### config.mk
export PLATFORM = ihp-sg13g2
export DESIGN_NAME = mdu_hilo
export DESIGN_NICKNAME = d
export VERILOG_FILES = /design/src/rtl/mdu_pkg.sv /design/src/rtl/mdu_hilo.sv
export SDC_FILE = /design/constraint.sdc
export NUM_CORES = 1
export LEC_CHECK = 0
export BUFFER_PORTS_ARGS = -buffer_cell sg13g2_buf_2
export CAP_MARGIN = 20
export CORE_UTILIZATION = 64
export DETAILED_ROUTE_END_ITERATION = 8
export PLACE_DENSITY = 0.87
export SYNTH_ARGS = -nofsm -noshare
export SYNTH_HDL_FRONTEND = slang
export SYNTH_SLANG_ARGS = --single-unit
### constraint.sdc
create_clock -name clk -period 4.4 [get_ports clk]
set_clock_uncertainty 0.1 [all_clocks]
set_input_delay 0.44 -clock clk [delete_from_list [all_inputs] [get_ports clk]]
set_output_delay 0.44 -clock clk [all_outputs]
set_load 0.005 [all_outputs]
### src/rtl/mdu_pkg.sv
// Shared definitions for the multiply/divide unit and its HI/LO pair.
//
// Hazard-unit contract on busy:
//   - While busy=1 the unit ignores start, so the hazard unit must stall
//     MFHI, MFLO, MTHI, MTLO and any MULT/DIV in ID/EX until busy=0.
//   - HI/LO written at edge E become visible in the cycle after E.
//     There is no bypass, so an MFHI/MFLO issued into that same edge
//     reads the old value.
//   - flush aborts an iterative op at the next edge and leaves HI/LO
//     untouched.
package mdu_pkg;

  localparam int DATA_W    = 32;
  localparam int MDU_ITERS = 32;
  localparam int CNT_W     = $clog2(MDU_ITERS);

  typedef enum logic [2:0] {
    MDU_MULT  = 3'd0,
    MDU_MULTU = 3'd1,
    MDU_DIV   = 3'd2,
    MDU_DIVU  = 3'd3,
    MDU_MTHI  = 3'd4,
    MDU_MTLO  = 3'd5
  } mdu_op_e;

  typedef enum logic [1:0] {
    ST_IDLE,
    ST_CALC,
    ST_FIX
  } mdu_state_e;

  // Two's-complement negate when neg is set, otherwise pass through.
  function automatic logic [DATA_W-1:0] cond_neg(input logic [DATA_W-1:0] v,
                                                 input logic              neg);
    return neg ? -v : v;
  endfunction

endpackage

### src/rtl/mdu_hilo.sv
// Iterative multiply/divide unit with the architectural HI/LO registers.
// MULT/MULTU/DIV/DIVU run 32 shift-add / restoring-divide steps on operand
// magnitudes, followed by one sign-fix cycle, for 33 cycles in total.
// MTHI/MTLO write in a single cycle.
//
// Ports:
//   clk, rst_n    clock and synchronous active-low reset
//   start, op     request and operation code (mdu_op_e; 6-7 are no-ops)
//   src_a, src_b  rs / rt operands
//   flush         aborts an op in flight and drops a same-cycle request
//   busy          high while an iterative op occupies the unit
//   done          one-cycle pulse after HI/LO are written
//   hi, lo        HI/LO registers
module mdu_hilo
  import mdu_pkg::*;
#(
  parameter int WIDTH = DATA_W
) (
  input  logic             clk,
  input  logic             rst_n,
  input  logic             start,
  input  logic [2:0]       op,
  input  logic [WIDTH-1:0] src_a,
  input  logic [WIDTH-1:0] src_b,
  input  logic             flush,
  output logic             busy,
  output logic             done,
  output logic [WIDTH-1:0] hi,
  output logic [WIDTH-1:0] lo
);

  localparam int AW = 2 * WIDTH;

  mdu_state_e       state_q, state_d;
  logic [AW-1:0]    acc_q, acc_d;       // product, or remainder:quotient
  logic [WIDTH-1:0] opnd_q, opnd_d;     // multiplicand or divisor magnitude
  logic [CNT_W-1:0] cnt_q, cnt_d;
  logic             neg_res_q, neg_res_d;  // negate product / quotient
  logic             neg_rem_q, neg_rem_d;  // remainder follows sign of src_a
  logic             is_div_q, is_div_d;
  logic             div_zero_q, div_zero_d;
  logic [WIDTH-1:0] hi_q, hi_d, lo_q, lo_d;
  logic             done_q, done_d;

  // Operand decode for an incoming request.
  logic             signed_op, is_div_op, sign_a, sign_b;
  logic [WIDTH-1:0] mag_a, mag_b;

  assign signed_op = (op == MDU_MULT) || (op == MDU_DIV);
  assign is_div_op = (op == MDU_DIV)  || (op == MDU_DIVU);
  assign sign_a    = signed_op & src_a[WIDTH-1];
  assign sign_b    = signed_op & src_b[WIDTH-1];
  assign mag_a     = cond_neg(src_a, sign_a);
  assign mag_b     = cond_neg(src_b, sign_b);

  // One multiply step: add multiplicand into the upper half when the
  // multiplier bit in acc[0] is set; the carry is kept for the right shift.
  logic [WIDTH:0] mul_sum;
  assign mul_sum = {1'b0, acc_q[AW-1:WIDTH]} + {1'b0, opnd_q};

  // One restoring-divide step: the remainder shifted left by one can reach
  // 33 bits, so compare at that width; a passing difference fits in 32 bits.
  logic [WIDTH:0]   rem_sh;
  logic             trial_ge;
  logic [WIDTH-1:0] trial_diff;
  assign rem_sh     = acc_q[AW-1:WIDTH-1];
  assign trial_ge   = rem_sh >= {1'b0, opnd_q};
  assign trial_diff = rem_sh[WIDTH-1:0] - opnd_q;

  // Sign correction applied in FIX. With a zero divisor the remainder is
  // |src_a|, so restoring the sign of src_a returns src_a itself.
  logic [AW-1:0]    prod_fix;
  logic [WIDTH-1:0] quot_fix, rem_fix;
  assign prod_fix = neg_res_q ? -acc_q : acc_q;
  assign quot_fix = div_zero_q ? '1 : cond_neg(acc_q[WIDTH-1:0], neg_res_q);
  assign rem_fix  = cond_neg(acc_q[AW-1:WIDTH], neg_rem_q);

  always_comb begin
    // NOTE: every signal written here gets a default first, so no path
    // through the case statements can leave one unassigned and infer a latch.
    state_d    = state_q;
    acc_d      = acc_q;
    opnd_d     = opnd_q;
    cnt_d      = cnt_q;
    neg_res_d  = neg_res_q;
    neg_rem_d  = neg_rem_q;
    is_div_d   = is_div_q;
    div_zero_d = div_zero_q;
    hi_d       = hi_q;
    lo_d       = lo_q;
    done_d     = 1'b0;

    case (state_q)
      ST_IDLE: begin
        if (start) begin
          case (op)
            MDU_MULT, MDU_MULTU, MDU_DIV, MDU_DIVU: begin
              state_d    = ST_CALC;
              cnt_d      = '0;
              is_div_d   = is_div_op;
              neg_res_d  = sign_a ^ sign_b;
              neg_rem_d  = sign_a;
              div_zero_d = is_div_op && (src_b == '0);
              acc_d      = is_div_op ? {{WIDTH{1'b0}}, mag_a} : {{WIDTH{1'b0}}, mag_b};
              opnd_d     = is_div_op ? mag_b : mag_a;
            end
            MDU_MTHI: begin
              hi_d   = src_a;
              done_d = 1'b1;
            end
            MDU_MTLO: begin
              lo_d   = src_a;
              done_d = 1'b1;
            end
            default: ;
          endcase
        end
      end

      ST_CALC: begin
        if (is_div_q) begin
          acc_d = trial_ge ? {trial_diff, acc_q[WIDTH-2:0], 1'b1}
                           : {acc_q[AW-2:0], 1'b0};
        end else begin
          acc_d = acc_q[0] ? {mul_sum, acc_q[WIDTH-1:1]}
                           : {1'b0, acc_q[AW-1:1]};
        end
        cnt_d = cnt_q + 1'b1;
        if (cnt_q == CNT_W'(MDU_ITERS - 1)) state_d = ST_FIX;
      end

      ST_FIX: begin
        if (is_div_q) begin
          hi_d = rem_fix;
          lo_d = quot_fix;
        end else begin
          hi_d = prod_fix[AW-1:WIDTH];
          lo_d = prod_fix[WIDTH-1:0];
        end
        done_d  = 1'b1;
        state_d = ST_IDLE;
      end

      default: state_d = ST_IDLE;
    endcase

    // Flush beats everything, including a same-cycle MTHI/MTLO and the FIX write.
    if (flush) begin
      state_d = ST_IDLE;
      hi_d    = hi_q;
      lo_d    = lo_q;
      done_d  = 1'b0;
    end
  end

  always_ff @(posedge clk) begin
    // NOTE: state uses non-blocking assignments so every register samples
    // values from before the edge, independent of statement order.
    if (!rst_n) begin
      state_q    <= ST_IDLE;
      acc_q      <= '0;
      opnd_q     <= '0;
      cnt_q      <= '0;
      neg_res_q  <= 1'b0;
      neg_rem_q  <= 1'b0;
      is_div_q   <= 1'b0;
      div_zero_q <= 1'b0;
      hi_q       <= '0;
      lo_q       <= '0;
      done_q     <= 1'b0;
    end else begin
      state_q    <= state_d;
      acc_q      <= acc_d;
      opnd_q     <= opnd_d;
      cnt_q      <= cnt_d;
      neg_res_q  <= neg_res_d;
      neg_rem_q  <= neg_rem_d;
      is_div_q   <= is_div_d;
      div_zero_q <= div_zero_d;
      hi_q       <= hi_d;
      lo_q       <= lo_d;
      done_q     <= done_d;
    end
  end

  assign busy = (state_q != ST_IDLE);
  assign done = done_q;
  assign hi   = hi_q;
  assign lo   = lo_q;

endmodule

==> impl_metrics.csv, run 1 <==
group,metric,value,unit
critical_path,critical_path_required,4540,ps
timing,max_clock_freq,281.2,MHz
synthesis,synthXorXnorAreaFrac,11.69,%
cts,clk_latency,390,ps
synthesis,synth_comb_area_leader,"simple AND/OR/NAND/NOR gates",
grt,grt_pass1_wl,110.2,mm
route,wl_metal4,8.603,mm
grt,grt_pass1_vias,15970,
cts,cts_hold_buf,0,
critical_path,critPathTopFamily,"simple AND/OR/NAND/NOR gates",
synthesis,yosys.area.top_type,"dfrbpq_1",
timing,period_needed,3556,ps
timing,worst_pin_slew,653.8,ps
pwr,p_leak,1030,nW
floorplanning,dieArea,62230,um^2
grt,antenna_found_initial,0,
worst_hold_path,min_path_cells,2,
grt,grt_max_degree,17,
synthesis,synth.distinct_cells,41,
timing,rsz0062_at_grt,"false",
timing,slew-limit-headroom,73.93,%
critical_path,rr_worst_depth,15,
route,top_layer,"Metal5",
final_layout,fin_nets,2598,
critical_path,endpoint_kind,"flop",
critical_path,reg2reg_from,"acc_q[49]",
pwr,vdd.ir_drop.worst,6.301,mV
synthesis,synth_simple_gate_area_share,26.17,%
cts,cts_num_sinks,172,
worst_hold_path,worstHoldStart,"flush",
critical_path,path_max_fanout,8,
critical_path,crit_path_start_kind,"flop",
critical_path,worstPathCellList,"buf_1, nand2b_1, nand4_1, nand4_1, a21oi_1, o21ai_1, nand3_1, o21ai_1, nand4_1, a221oi_1, a221oi_1, nor2_1, nand2_1, xnor2_1, o21ai_1",
critical_path,path_depth,15,
placed_design,port_buffers,136,
route,drt_iter0_markers,1595,
route,wl_metal2,33.04,mm
placed_design,place_congestion,0.5450,
floorplanning,die_w,249.5,um
route,avgRoutedWirePerCell,28.65,um
pwr,power_density,143.4,nW/um^2
synthesis,synth_compound_area_share,18.58,%
timing,final.setup.tns,0,ps
status,status,"complete, but fails checks",
floorplanning,dieHeight,249.5,um
critical_path,rr_endpoint,"acc_q[32]",
route,firstDrtPassIters,5,
cts,cts-root-buf,"buf_8",
synthesis,syn_inst,2271,
floorplanning,initial_utilization,64.96,%
cts,postCtsSetupRepairBufs,0,
route,drt-total-wl,72.68,mm
placed_design,dp.final_hpwl,58.22,mm
cts,cts_made_buffers,49,
critical_path,cpPeakStageDelay,500,ps
flow_run,drv_cap,0,
route,drc_errors,0,
critical_path,arrival,3690,ps
floorplanning,rows,56,
synthesis,synth_area_leaders,"dfrbpq_1, xnor2_1, o21ai_1",
final_layout,syn_to_final_growth,7.655,%
final_layout,drive_above_1_share,9.775,%
route,wl_metal3,30.82,mm
critical_path,critPathSlowestCell,"nor2_1",
final_layout,fin_util,69.93,%
floorplanning,fp.coreArea,45320,um^2
final_layout,fillers,2215,
timing,finalSetupViolations,0,
timing,drv_fanout,1,
cts,h-tree-depth,5,
cts,cts_resized,0,
final_layout,n_antenna_cell,0,
floorplanning,tapCellCount,0,
cts,cts.reportedPaths.clkPinSlew,30,ps
cts,cts_max_path_buffers,3,
grt,grtUsageTotal,15.16,%
worst_hold_path,hp-class,"in -> reg",
worst_hold_path,hold-path-endpoint,"state_q[0]",
route,ant_nets,0,
timing,finalMaxSlewViolations,0,
synthesis,yosys.area.top_type_share,28.63,%
route,num_vias,16940,
synthesis,ys_ff_latch,172,
cts,cts_tree,"done",
timing,final_hold_viol_count,0,
route,viasPerCell,6.677,
synthesis,netlist_area,29440,um^2
synthesis,synth.mux.area_fraction,2.589,%
critical_path,cp.buffers_inverters,1,
floorplanning,ios,137,
synthesis,yosys_warnings,1,
status,violations,"fanout limit",
synthesis,syn_avg_cell_area,12.96,um^2
timing,finalCritPeriodShare,80.82,%
critical_path,critical_path_class,"reg -> reg",
synthesis,yosysSeqAreaShare,28.63,%
grt,grt_overflow_total,0,
critical_path,rrSetupSlack,840,ps
==> flip-flops by register name (all words and copies together) (netlist names) <==
register,flops
neg_rem_q,1
neg_res_q,1
div_zero_q,1
hi,32
cnt_q,5
opnd_q,32
is_div_q,1
acc_q,64
lo,32
done,1
state_q,2
==> synth_stat cells (all sizes together) <==
cell type  number
xnor2         160
tiehi           1
and3           11
nor2b          38
a22oi          60
inv            75
or2            25
nand3b         14
xor2           77
nor2          272
or4             5
nand3          64
dfrbpq        172
nor4           28
a221oi         50
or3             6
a21o           21
nand2b         49
buf           296
nand4          17
o21ai         211
mux2           42
and2           40
nor3           80
nand2         248
a21oi         209
==> power breakdown <==
| part | switching [mW] | internal, mW |
|---|---|---|
| clock network | 0.557 | 1.09 |
| logic | 0.411 | 0.246 |
| registers | 0.0515 | 2.19 |
| total | 1.02 | 3.52 |
==> logic make-up after synthesis <==
family | after synthesis
simple gates | 897
compound gates | 551
buf+inv | 371
xor+xnor | 237
flops | 172
mux | 42
other cells | 1
==> worst register-to-register path: cells and delay by family (launching register included) <==
kind / cells / stage delay, ps
xor gates and xnor gates: 1 / 130
and+or+nand+nor: 7 / 1540
AOI/OAI and AO/OA: 6 / 1170
buffers and inverters: 1 / 210
DFF: 1 / 280
==> worst max-delay path by stage <==
stage / startpoint / end / slack (ps)
final: acc_q[49] / acc_q[32] / 840
after CTS: acc_q[49] / acc_q[32] / 910
after detailed placement: acc_q[49] / acc_q[55] / 940
after global routing: acc_q[49] / acc_q[32] / 500
after global placement: acc_q[36] / acc_q[56] / 1140
after floorplan: src_b[1] / acc_q[29] / 1740
==> layout by cell type (no fill, tap or decap), drive strengths merged, types with 11 or more instances in the layout <==
cell,synthesis,final
inv,75,87
tiehi,1,172
or2,25,25
nand3,64,64
and2,40,40
nand2b,49,49
xor2,77,77
nand2,248,248
nor2,272,272
nor2b,38,38
a21o,21,21
a22oi,60,60
o21ai,211,211
dfrbpq,172,172
xnor2,160,160
nand3b,14,14
and3,11,11
mux2,42,42
buf,296,379
nand4,17,17
nor4,28,28
a221oi,50,50
a21oi,209,209
nor3,80,80
==> final cells by class <==
cell class	instances	area, um^2	area share, %
repair buffers	330	2642	8.336
clock buffers	49	1504	4.746
tie cells	172	1248	3.939
inverters	75	428.2	1.351
flip-flops and latches	172	8426	26.59
multi-input cells	1727	17380	54.83
clock inverters	12	65.32	0.2061
==> metrics by stage <==
stage	hold WS [ps]	instance area (um^2)	cells	setup slack (ps)	power (mW)
2_1_floorplan	172.3	30680	2442	1740	2.766
3_3_place_gp	171.2	30120	2476	1142	2.862
3_5_place_dp	177.6	30120	2476	943.0	2.884
4_1_cts	105.8	31690	2537	910.3	4.521
5_1_grt	125.9	31690	2537	501.9	4.673
6_report	143.5	31690	2537	843.8	4.545
==> layer usage <==
layer,vias up,track usage [%]
Metal1,8048,-
Metal2,7669,36.75
Metal3,1203,23.07
Metal5,-,0
Metal4,19,2.438
Power figures use the tool's default switching activity.
==> run 2, diff against run 1 <==
--- a/config.mk
+++ b/config.mk
@@ -7,9 +7,9 @@
 export LEC_CHECK = 0
 export BUFFER_PORTS_ARGS = -buffer_cell sg13g2_buf_2
 export CAP_MARGIN = 20
-export CORE_UTILIZATION = 64
+export CORE_UTILIZATION = 63
 export DETAILED_ROUTE_END_ITERATION = 8
-export PLACE_DENSITY = 0.87
+export PLACE_DENSITY = 0.86
 export SYNTH_ARGS = -nofsm -noshare
 export SYNTH_HDL_FRONTEND = slang
 export SYNTH_SLANG_ARGS = --single-unit
==> constraint.sdc (replaced) <==
create_clock -name clk -period 3.3 [get_ports clk]
set_clock_uncertainty 0.1 [all_clocks]
set_input_delay 0.33 -clock clk [delete_from_list [all_inputs] [get_ports clk]]
set_output_delay 0.33 -clock clk [all_outputs]
set_load 0.005 [all_outputs]
==> run 2 against run 1 <==
- the flow still finishes with violations (fanout limit)
- die area rose by 1.4%
- combinational power increased by 35%
- hold slack worse by 66 ps
- wire length increased by 2.6%
- first-iteration DRC count is 7.8% higher
- power up 34%
- sequential share of layout area decreased by 0.055 points
- global-route usage up 0.27 points
- flip-flop and latch count unchanged
- non-clock buffer count rose by 7
- clock power grew 35%
- sequential power is 33% higher
- critical endpoint is now acc_q[40]
==> impl_metrics.csv, run 2 (synthesized netlist as in run 1, its figures left out) <==
group,metric,value,unit
status,status,"complete, but fails checks",
status,violations,"fanout limit",
critical_path,crit_path_start_kind,"flop",
pwr,power_density,191.9,nW/um^2
pwr,vdd.ir_drop.worst,2.977,mV
floorplanning,ios,137,
route,num_vias,17290,
timing,worst_pin_slew,475.9,ps
route,drc_errors,0,
pwr,p_leak,1043,nW
worst_hold_path,hp-class,"in -> reg",
timing,finalSetupViolations,0,
final_layout,fillers,2233,
grt,grt_overflow_total,0,
cts,cts-root-buf,"buf_8",
floorplanning,initial_utilization,64.52,%
grt,grtUsageTotal,15.43,%
flow_run,drv_cap,0,
floorplanning,die_w,251.2,um
cts,postCtsSetupRepairBufs,0,
route,firstDrtPassIters,5,
route,avgRoutedWirePerCell,29.32,um
timing,max_clock_freq,337.7,MHz
timing,final.setup.tns,0,ps
final_layout,layout_commonest_cell,"nor2_1",
final_layout,largest_register_ffs,64,
timing,period_needed,2961,ps
final_layout,final_cell_mix,"nor2_1, nand2_1, o21ai_1",
cts,cts_made_buffers,49,
cts,cts_num_sinks,172,
critical_path,arrival,3110,ps
route,drt_iter0_markers,1719,
floorplanning,dieArea,63080,um^2
critical_path,endpoint_kind,"flop",
route,ant_nets,0,
final_layout,syn_to_final_growth,7.877,%
timing,slew-limit-headroom,81.02,%
critical_path,path_max_fanout,8,
cts,cts_max_path_buffers,3,
final_layout,multi_input_area,17380,um^2
grt,grt_pass1_vias,16050,
placed_design,dpl_cell_area,30170,um^2
route,viasPerCell,6.798,
timing,final_hold_viol_count,0,
placed_design,place_congestion,0.5515,
cts,cts.reportedPaths.clkPinSlew,30,ps
final_layout,fin_nets,2605,
final_layout,regMostFlops,"acc_q",
final_layout,n_antenna_cell,0,
final_layout,fin_area,31760,um^2
grt,grt_pass1_wl,113.2,mm
cts,h-tree-depth,5,
placed_design,dp.final_hpwl,59.38,mm
grt,antenna_found_initial,0,
timing,drv_fanout,1,
floorplanning,dieHeight,251.2,um
critical_path,critical_path_class,"reg -> reg",
critical_path,critical_path_required,3450,ps
grt,grt_max_degree,17,
timing,finalMaxSlewViolations,0,
final_layout,drive_above_1_share,9.866,%
timing,finalCritPeriodShare,89.72,%
floorplanning,rows,56,
route,drt-total-wl,74.59,mm
final_layout,seqCellArea,8426,um^2
cts,cts_tree,"done",
cts,clk_latency,390,ps
floorplanning,fp.coreArea,45620,um^2
placed_design,port_buffers,136,
timing,rsz0062_at_grt,"false",
floorplanning,tapCellCount,0,
run 2: critical path: stages (launching register included):
cell	delay, ps
dfrbpq_1	260
buf_1	170
nor2b_1	230
nor3_1	100
a221oi_1	160
a21o_1	180
nor3_2	80
o21ai_1	160
nand4_1	220
a221oi_1	220
a221oi_1	210
or2_2	270
buf_2	190
nor3_2	120
xnor2_1	100
o21ai_1	60
run 2: metrics by stage:
step | setup slack (ps) | std cells | util [%] | total power, mW | hold WS [ps]
floorplan | 749.6 | 2442 | - | 3.688 | 172.3
global placement | 438.0 | 2482 | 66.13 | 3.828 | 173.8
detailed placement | 353.4 | 2482 | 66.13 | 3.855 | 176.2
CTS | 371.7 | 2543 | 69.57 | 6.048 | 6.386
global route | 93.74 | 2544 | 69.61 | 6.259 | 47.91
finish | 339.1 | 2544 | 69.61 | 6.094 | 77.94
run 2: layer usage:
layer   global-route usage [%]  wire [um]
Metal5                       0        193
Metal4                   1.957       8713
Metal2                   38.45      34210
Metal3                   23.04      31470
run 2: final timing paths:
path / from / to / slack [ps] / cells past startpoint
worst max register to register: acc_q[42] / acc_q[40] / 340 / 15
worst min register to register: hi[7] / hi[7] / 180 / 2
worst max-delay path: acc_q[42] / acc_q[40] / 340 / 15
worst min-delay path: rst_n / opnd_q[5] / 80 / 2
run 2: area by class of cell:
type / instances / area share [%]
multi-input cells: 1727 / 54.72
clock buffers: 49 / 4.737
flip-flops and latches: 172 / 26.53
repair buffers: 337 / 8.525
inverters: 75 / 1.348
tie cells: 172 / 3.931
clock inverters: 12 / 0.2057
run 2: repair_timing:
action                                 4_1_cts  5_1_grt
hold buffers                                 0        1
gates resized for setup                      0        0
setup endpoints to repair                    0        0
endpoints found under the hold margin        0        2
run 2: power breakdown:
group	internal (mW)	switching [mW]	total [mW]
Combinational	0.331	0.555	0.886
Sequential	2.92	0.0718	2.99
Clock	1.45	0.765	2.22
==> run 3, diff against run 2 <==
--- a/config.mk
+++ b/config.mk
@@ -7,9 +7,11 @@
 export LEC_CHECK = 0
 export BUFFER_PORTS_ARGS = -buffer_cell sg13g2_buf_2
 export CAP_MARGIN = 20
+export CORE_MARGIN = 22
 export CORE_UTILIZATION = 63
 export DETAILED_ROUTE_END_ITERATION = 8
 export PLACE_DENSITY = 0.86
+export SETUP_SLACK_MARGIN = 0.1
 export SYNTH_ARGS = -nofsm -noshare
 export SYNTH_HDL_FRONTEND = slang
 export SYNTH_SLANG_ARGS = --single-unit
==> run 3 against run 2 <==
- the run still ends with fanout limit unresolved
- cell count rose by 0.24%
- sequential power barely moved
- clock power barely moved
- first-iteration DRC count rose by 13%
- wire length rose by 0.93%
- final area rose by 0.18%
- non-clock buffer count rose by 6
- worst setup slack got worse by 92 ps
- critical endpoint is now acc_q[0]
- largest power group unchanged
==> impl_metrics.csv, run 3 (synthesized netlist as in run 1, its figures left out) <==
group,metric,value,unit
final_layout,final_cell_mix,"nor2_1, nand2_1, o21ai_1",
timing,final.setup.tns,0,ps
timing,drv_fanout,1,
cts,clk_latency,390,ps
route,drt-total-wl,75.28,mm
cts,cts_num_sinks,172,
critical_path,endpoint,"acc_q[0]",
grt,antenna_found_initial,0,
critical_path,endpoint_kind,"flop",
timing,final_hold_viol_count,0,
critical_path,crit_start,"acc_q[50]",
grt,grt_max_degree,17,
final_layout,drive_above_1_share,9.922,%
status,status,"complete, but fails checks",
timing,holdWs,68.99,ps
cts,cts_max_path_buffers,3,
timing,period_needed,3053,ps
critical_path,arrival,3210,ps
route,viasPerCell,6.835,
route,num_vias,17430,
route,avgRoutedWirePerCell,29.52,um
critical_path,path_max_fanout,8,
critical_path,rr_worst_depth,19,
worst_hold_path,hp-class,"in -> reg",
timing,max_clock_freq,327.5,MHz
floorplanning,ios,137,
critical_path,rr_endpoint,"acc_q[0]",
route,firstDrtPassIters,5,
grt,grt_pass1_vias,16010,
route,drc_errors,0,
floorplanning,die_w,260.2,um
critical_path,reg2reg_from,"acc_q[50]",
pwr,vdd.ir_drop.worst,9.270,mV
route,drt_iter0_markers,1938,
final_layout,n_antenna_cell,0,
timing,finalCritPeriodShare,92.52,%
placed_design,dp.final_hpwl,59.81,mm
critical_path,critical_path_class,"reg -> reg",
final_layout,stdcell_count,2550,
floorplanning,dieHeight,260.2,um
final_layout,largest_register_ffs,64,
timing,finalSetupViolations,0,
grt,grt_pass1_wl,113.6,mm
floorplanning,rows,57,
final_layout,syn_to_final_growth,8.068,%
timing,rsz0062_at_grt,"true",
final_layout,layout_commonest_cell,"nor2_1",
timing,finalMaxSlewViolations,0,
placed_design,place_congestion,0.5624,
timing,slew-limit-headroom,83.94,%
flow_run,drv_cap,0,
grt,grtUsageTotal,14.23,%
route,ant_nets,0,
floorplanning,fp.coreArea,46540,um^2
timing,worst_pin_slew,402.6,ps
final_layout,fin_nets,2611,
final_layout,regMostFlops,"acc_q",
critical_path,critical_path_required,3450,ps
pwr,power_density,191.6,nW/um^2
placed_design,port_buffers,136,
critical_path,rrSetupSlack,250,ps
status,violations,"fanout limit",
cts,cts-root-buf,"buf_8",
cts,h-tree-depth,5,
floorplanning,initial_utilization,63.25,%
pwr,p_leak,1090,nW
cts,cts_tree,"done",
critical_path,crit_path_start_kind,"flop",
floorplanning,dieArea,67680,um^2
floorplanning,tapCellCount,0,
placed_design,placed_cells,2477,
cts,cts_made_buffers,49,
pwr,finalPower,6.096,mW
grt,grt_overflow_total,0,
cts,cts.reportedPaths.clkPinSlew,30,ps
worst_hold_path,min_path_cells,2,
## run 3: cell count changes in the layout (fill, tap and decap cells not counted)
cell and delta:
buf_1 +5, a21oi_1 -1, a21oi_2 +1, buf_4 +1
## run 3: metal layers
| layer | vias to the layer above | routed length, um | track usage, % |
|---|---|---|---|
| Metal1 | 8073 | - | - |
| Metal2 | 7935 | 34240 | 36.04 |
| Metal3 | 1358 | 31050 | 20.82 |
| Metal4 | 62 | 9364 | 1.809 |
| Metal5 | - | 638 | 0.1464 |
## run 3: per-stage QoR
| stage | setup WS (ps) | utilization (%) | cell area, um^2 |
|---|---|---|---|
| global route | 29.01 | 68.35 | 31810 |
| floorplan | 749.6 | - | 30680 |
| detailed placement | 324.5 | 64.74 | 30130 |
| global placement | 452.8 | 64.74 | 30130 |
| CTS | 301.5 | 68.15 | 31720 |
| finish | 246.8 | 68.35 | 31810 |
## run 3: power by group
part	switching (mW)	internal (mW)
logic	0.556	0.334
registers	0.0731	2.92
clock network	0.762	1.45
## run 3: how the worst min path moves through the flow
stage	start	endpoint	slack (ps)
5_1_grt	rst_n	opnd_q[6]	40
3_3_place_gp	hi[7]	hi[7]	180
3_5_place_dp	hi[7]	hi[7]	180
4_1_cts	rst_n	opnd_q[7]	30
2_1_floorplan	hi[7]	hi[7]	170
6_report	rst_n	opnd_q[6]	70
## run 3: timing repair
item / in CTS / in global routing
setup buffers: 0 / 11
resized for setup: 0 / 1
hold buffers: 1 / 0
endpoints found under the hold margin: 1 / 0
endpoints found under the setup margin: 0 / 17
## run 3: layout make-up
cell class / instances / area [um^2]
Fill cell: 2330 / 14730
Multi-Input combinational cell: 1727 / 17380
Tie cell: 172 / 1248
Clock buffer: 49 / 1504
Timing Repair Buffer: 343 / 2758
Clock inverter: 12 / 65.32
Sequential cell: 172 / 8426
Inverter: 75 / 428.2
## run 3: critical path: stages, from the launching register on
cell	delay, ps
dfrbpq_1	280
nand2b_1	170
a21oi_1	180
a21oi_1	100
o21ai_1	100
nand3_1	100
buf_4	110
nor3_2	200
o21ai_1	140
nand4_1	110
buf_1	100
a21oi_2	100
a221oi_1	320
buf_1	150
buf_1	70
nor2_1	30
buf_2	180
mux2_1	150
a221oi_1	150
nor2_1	80
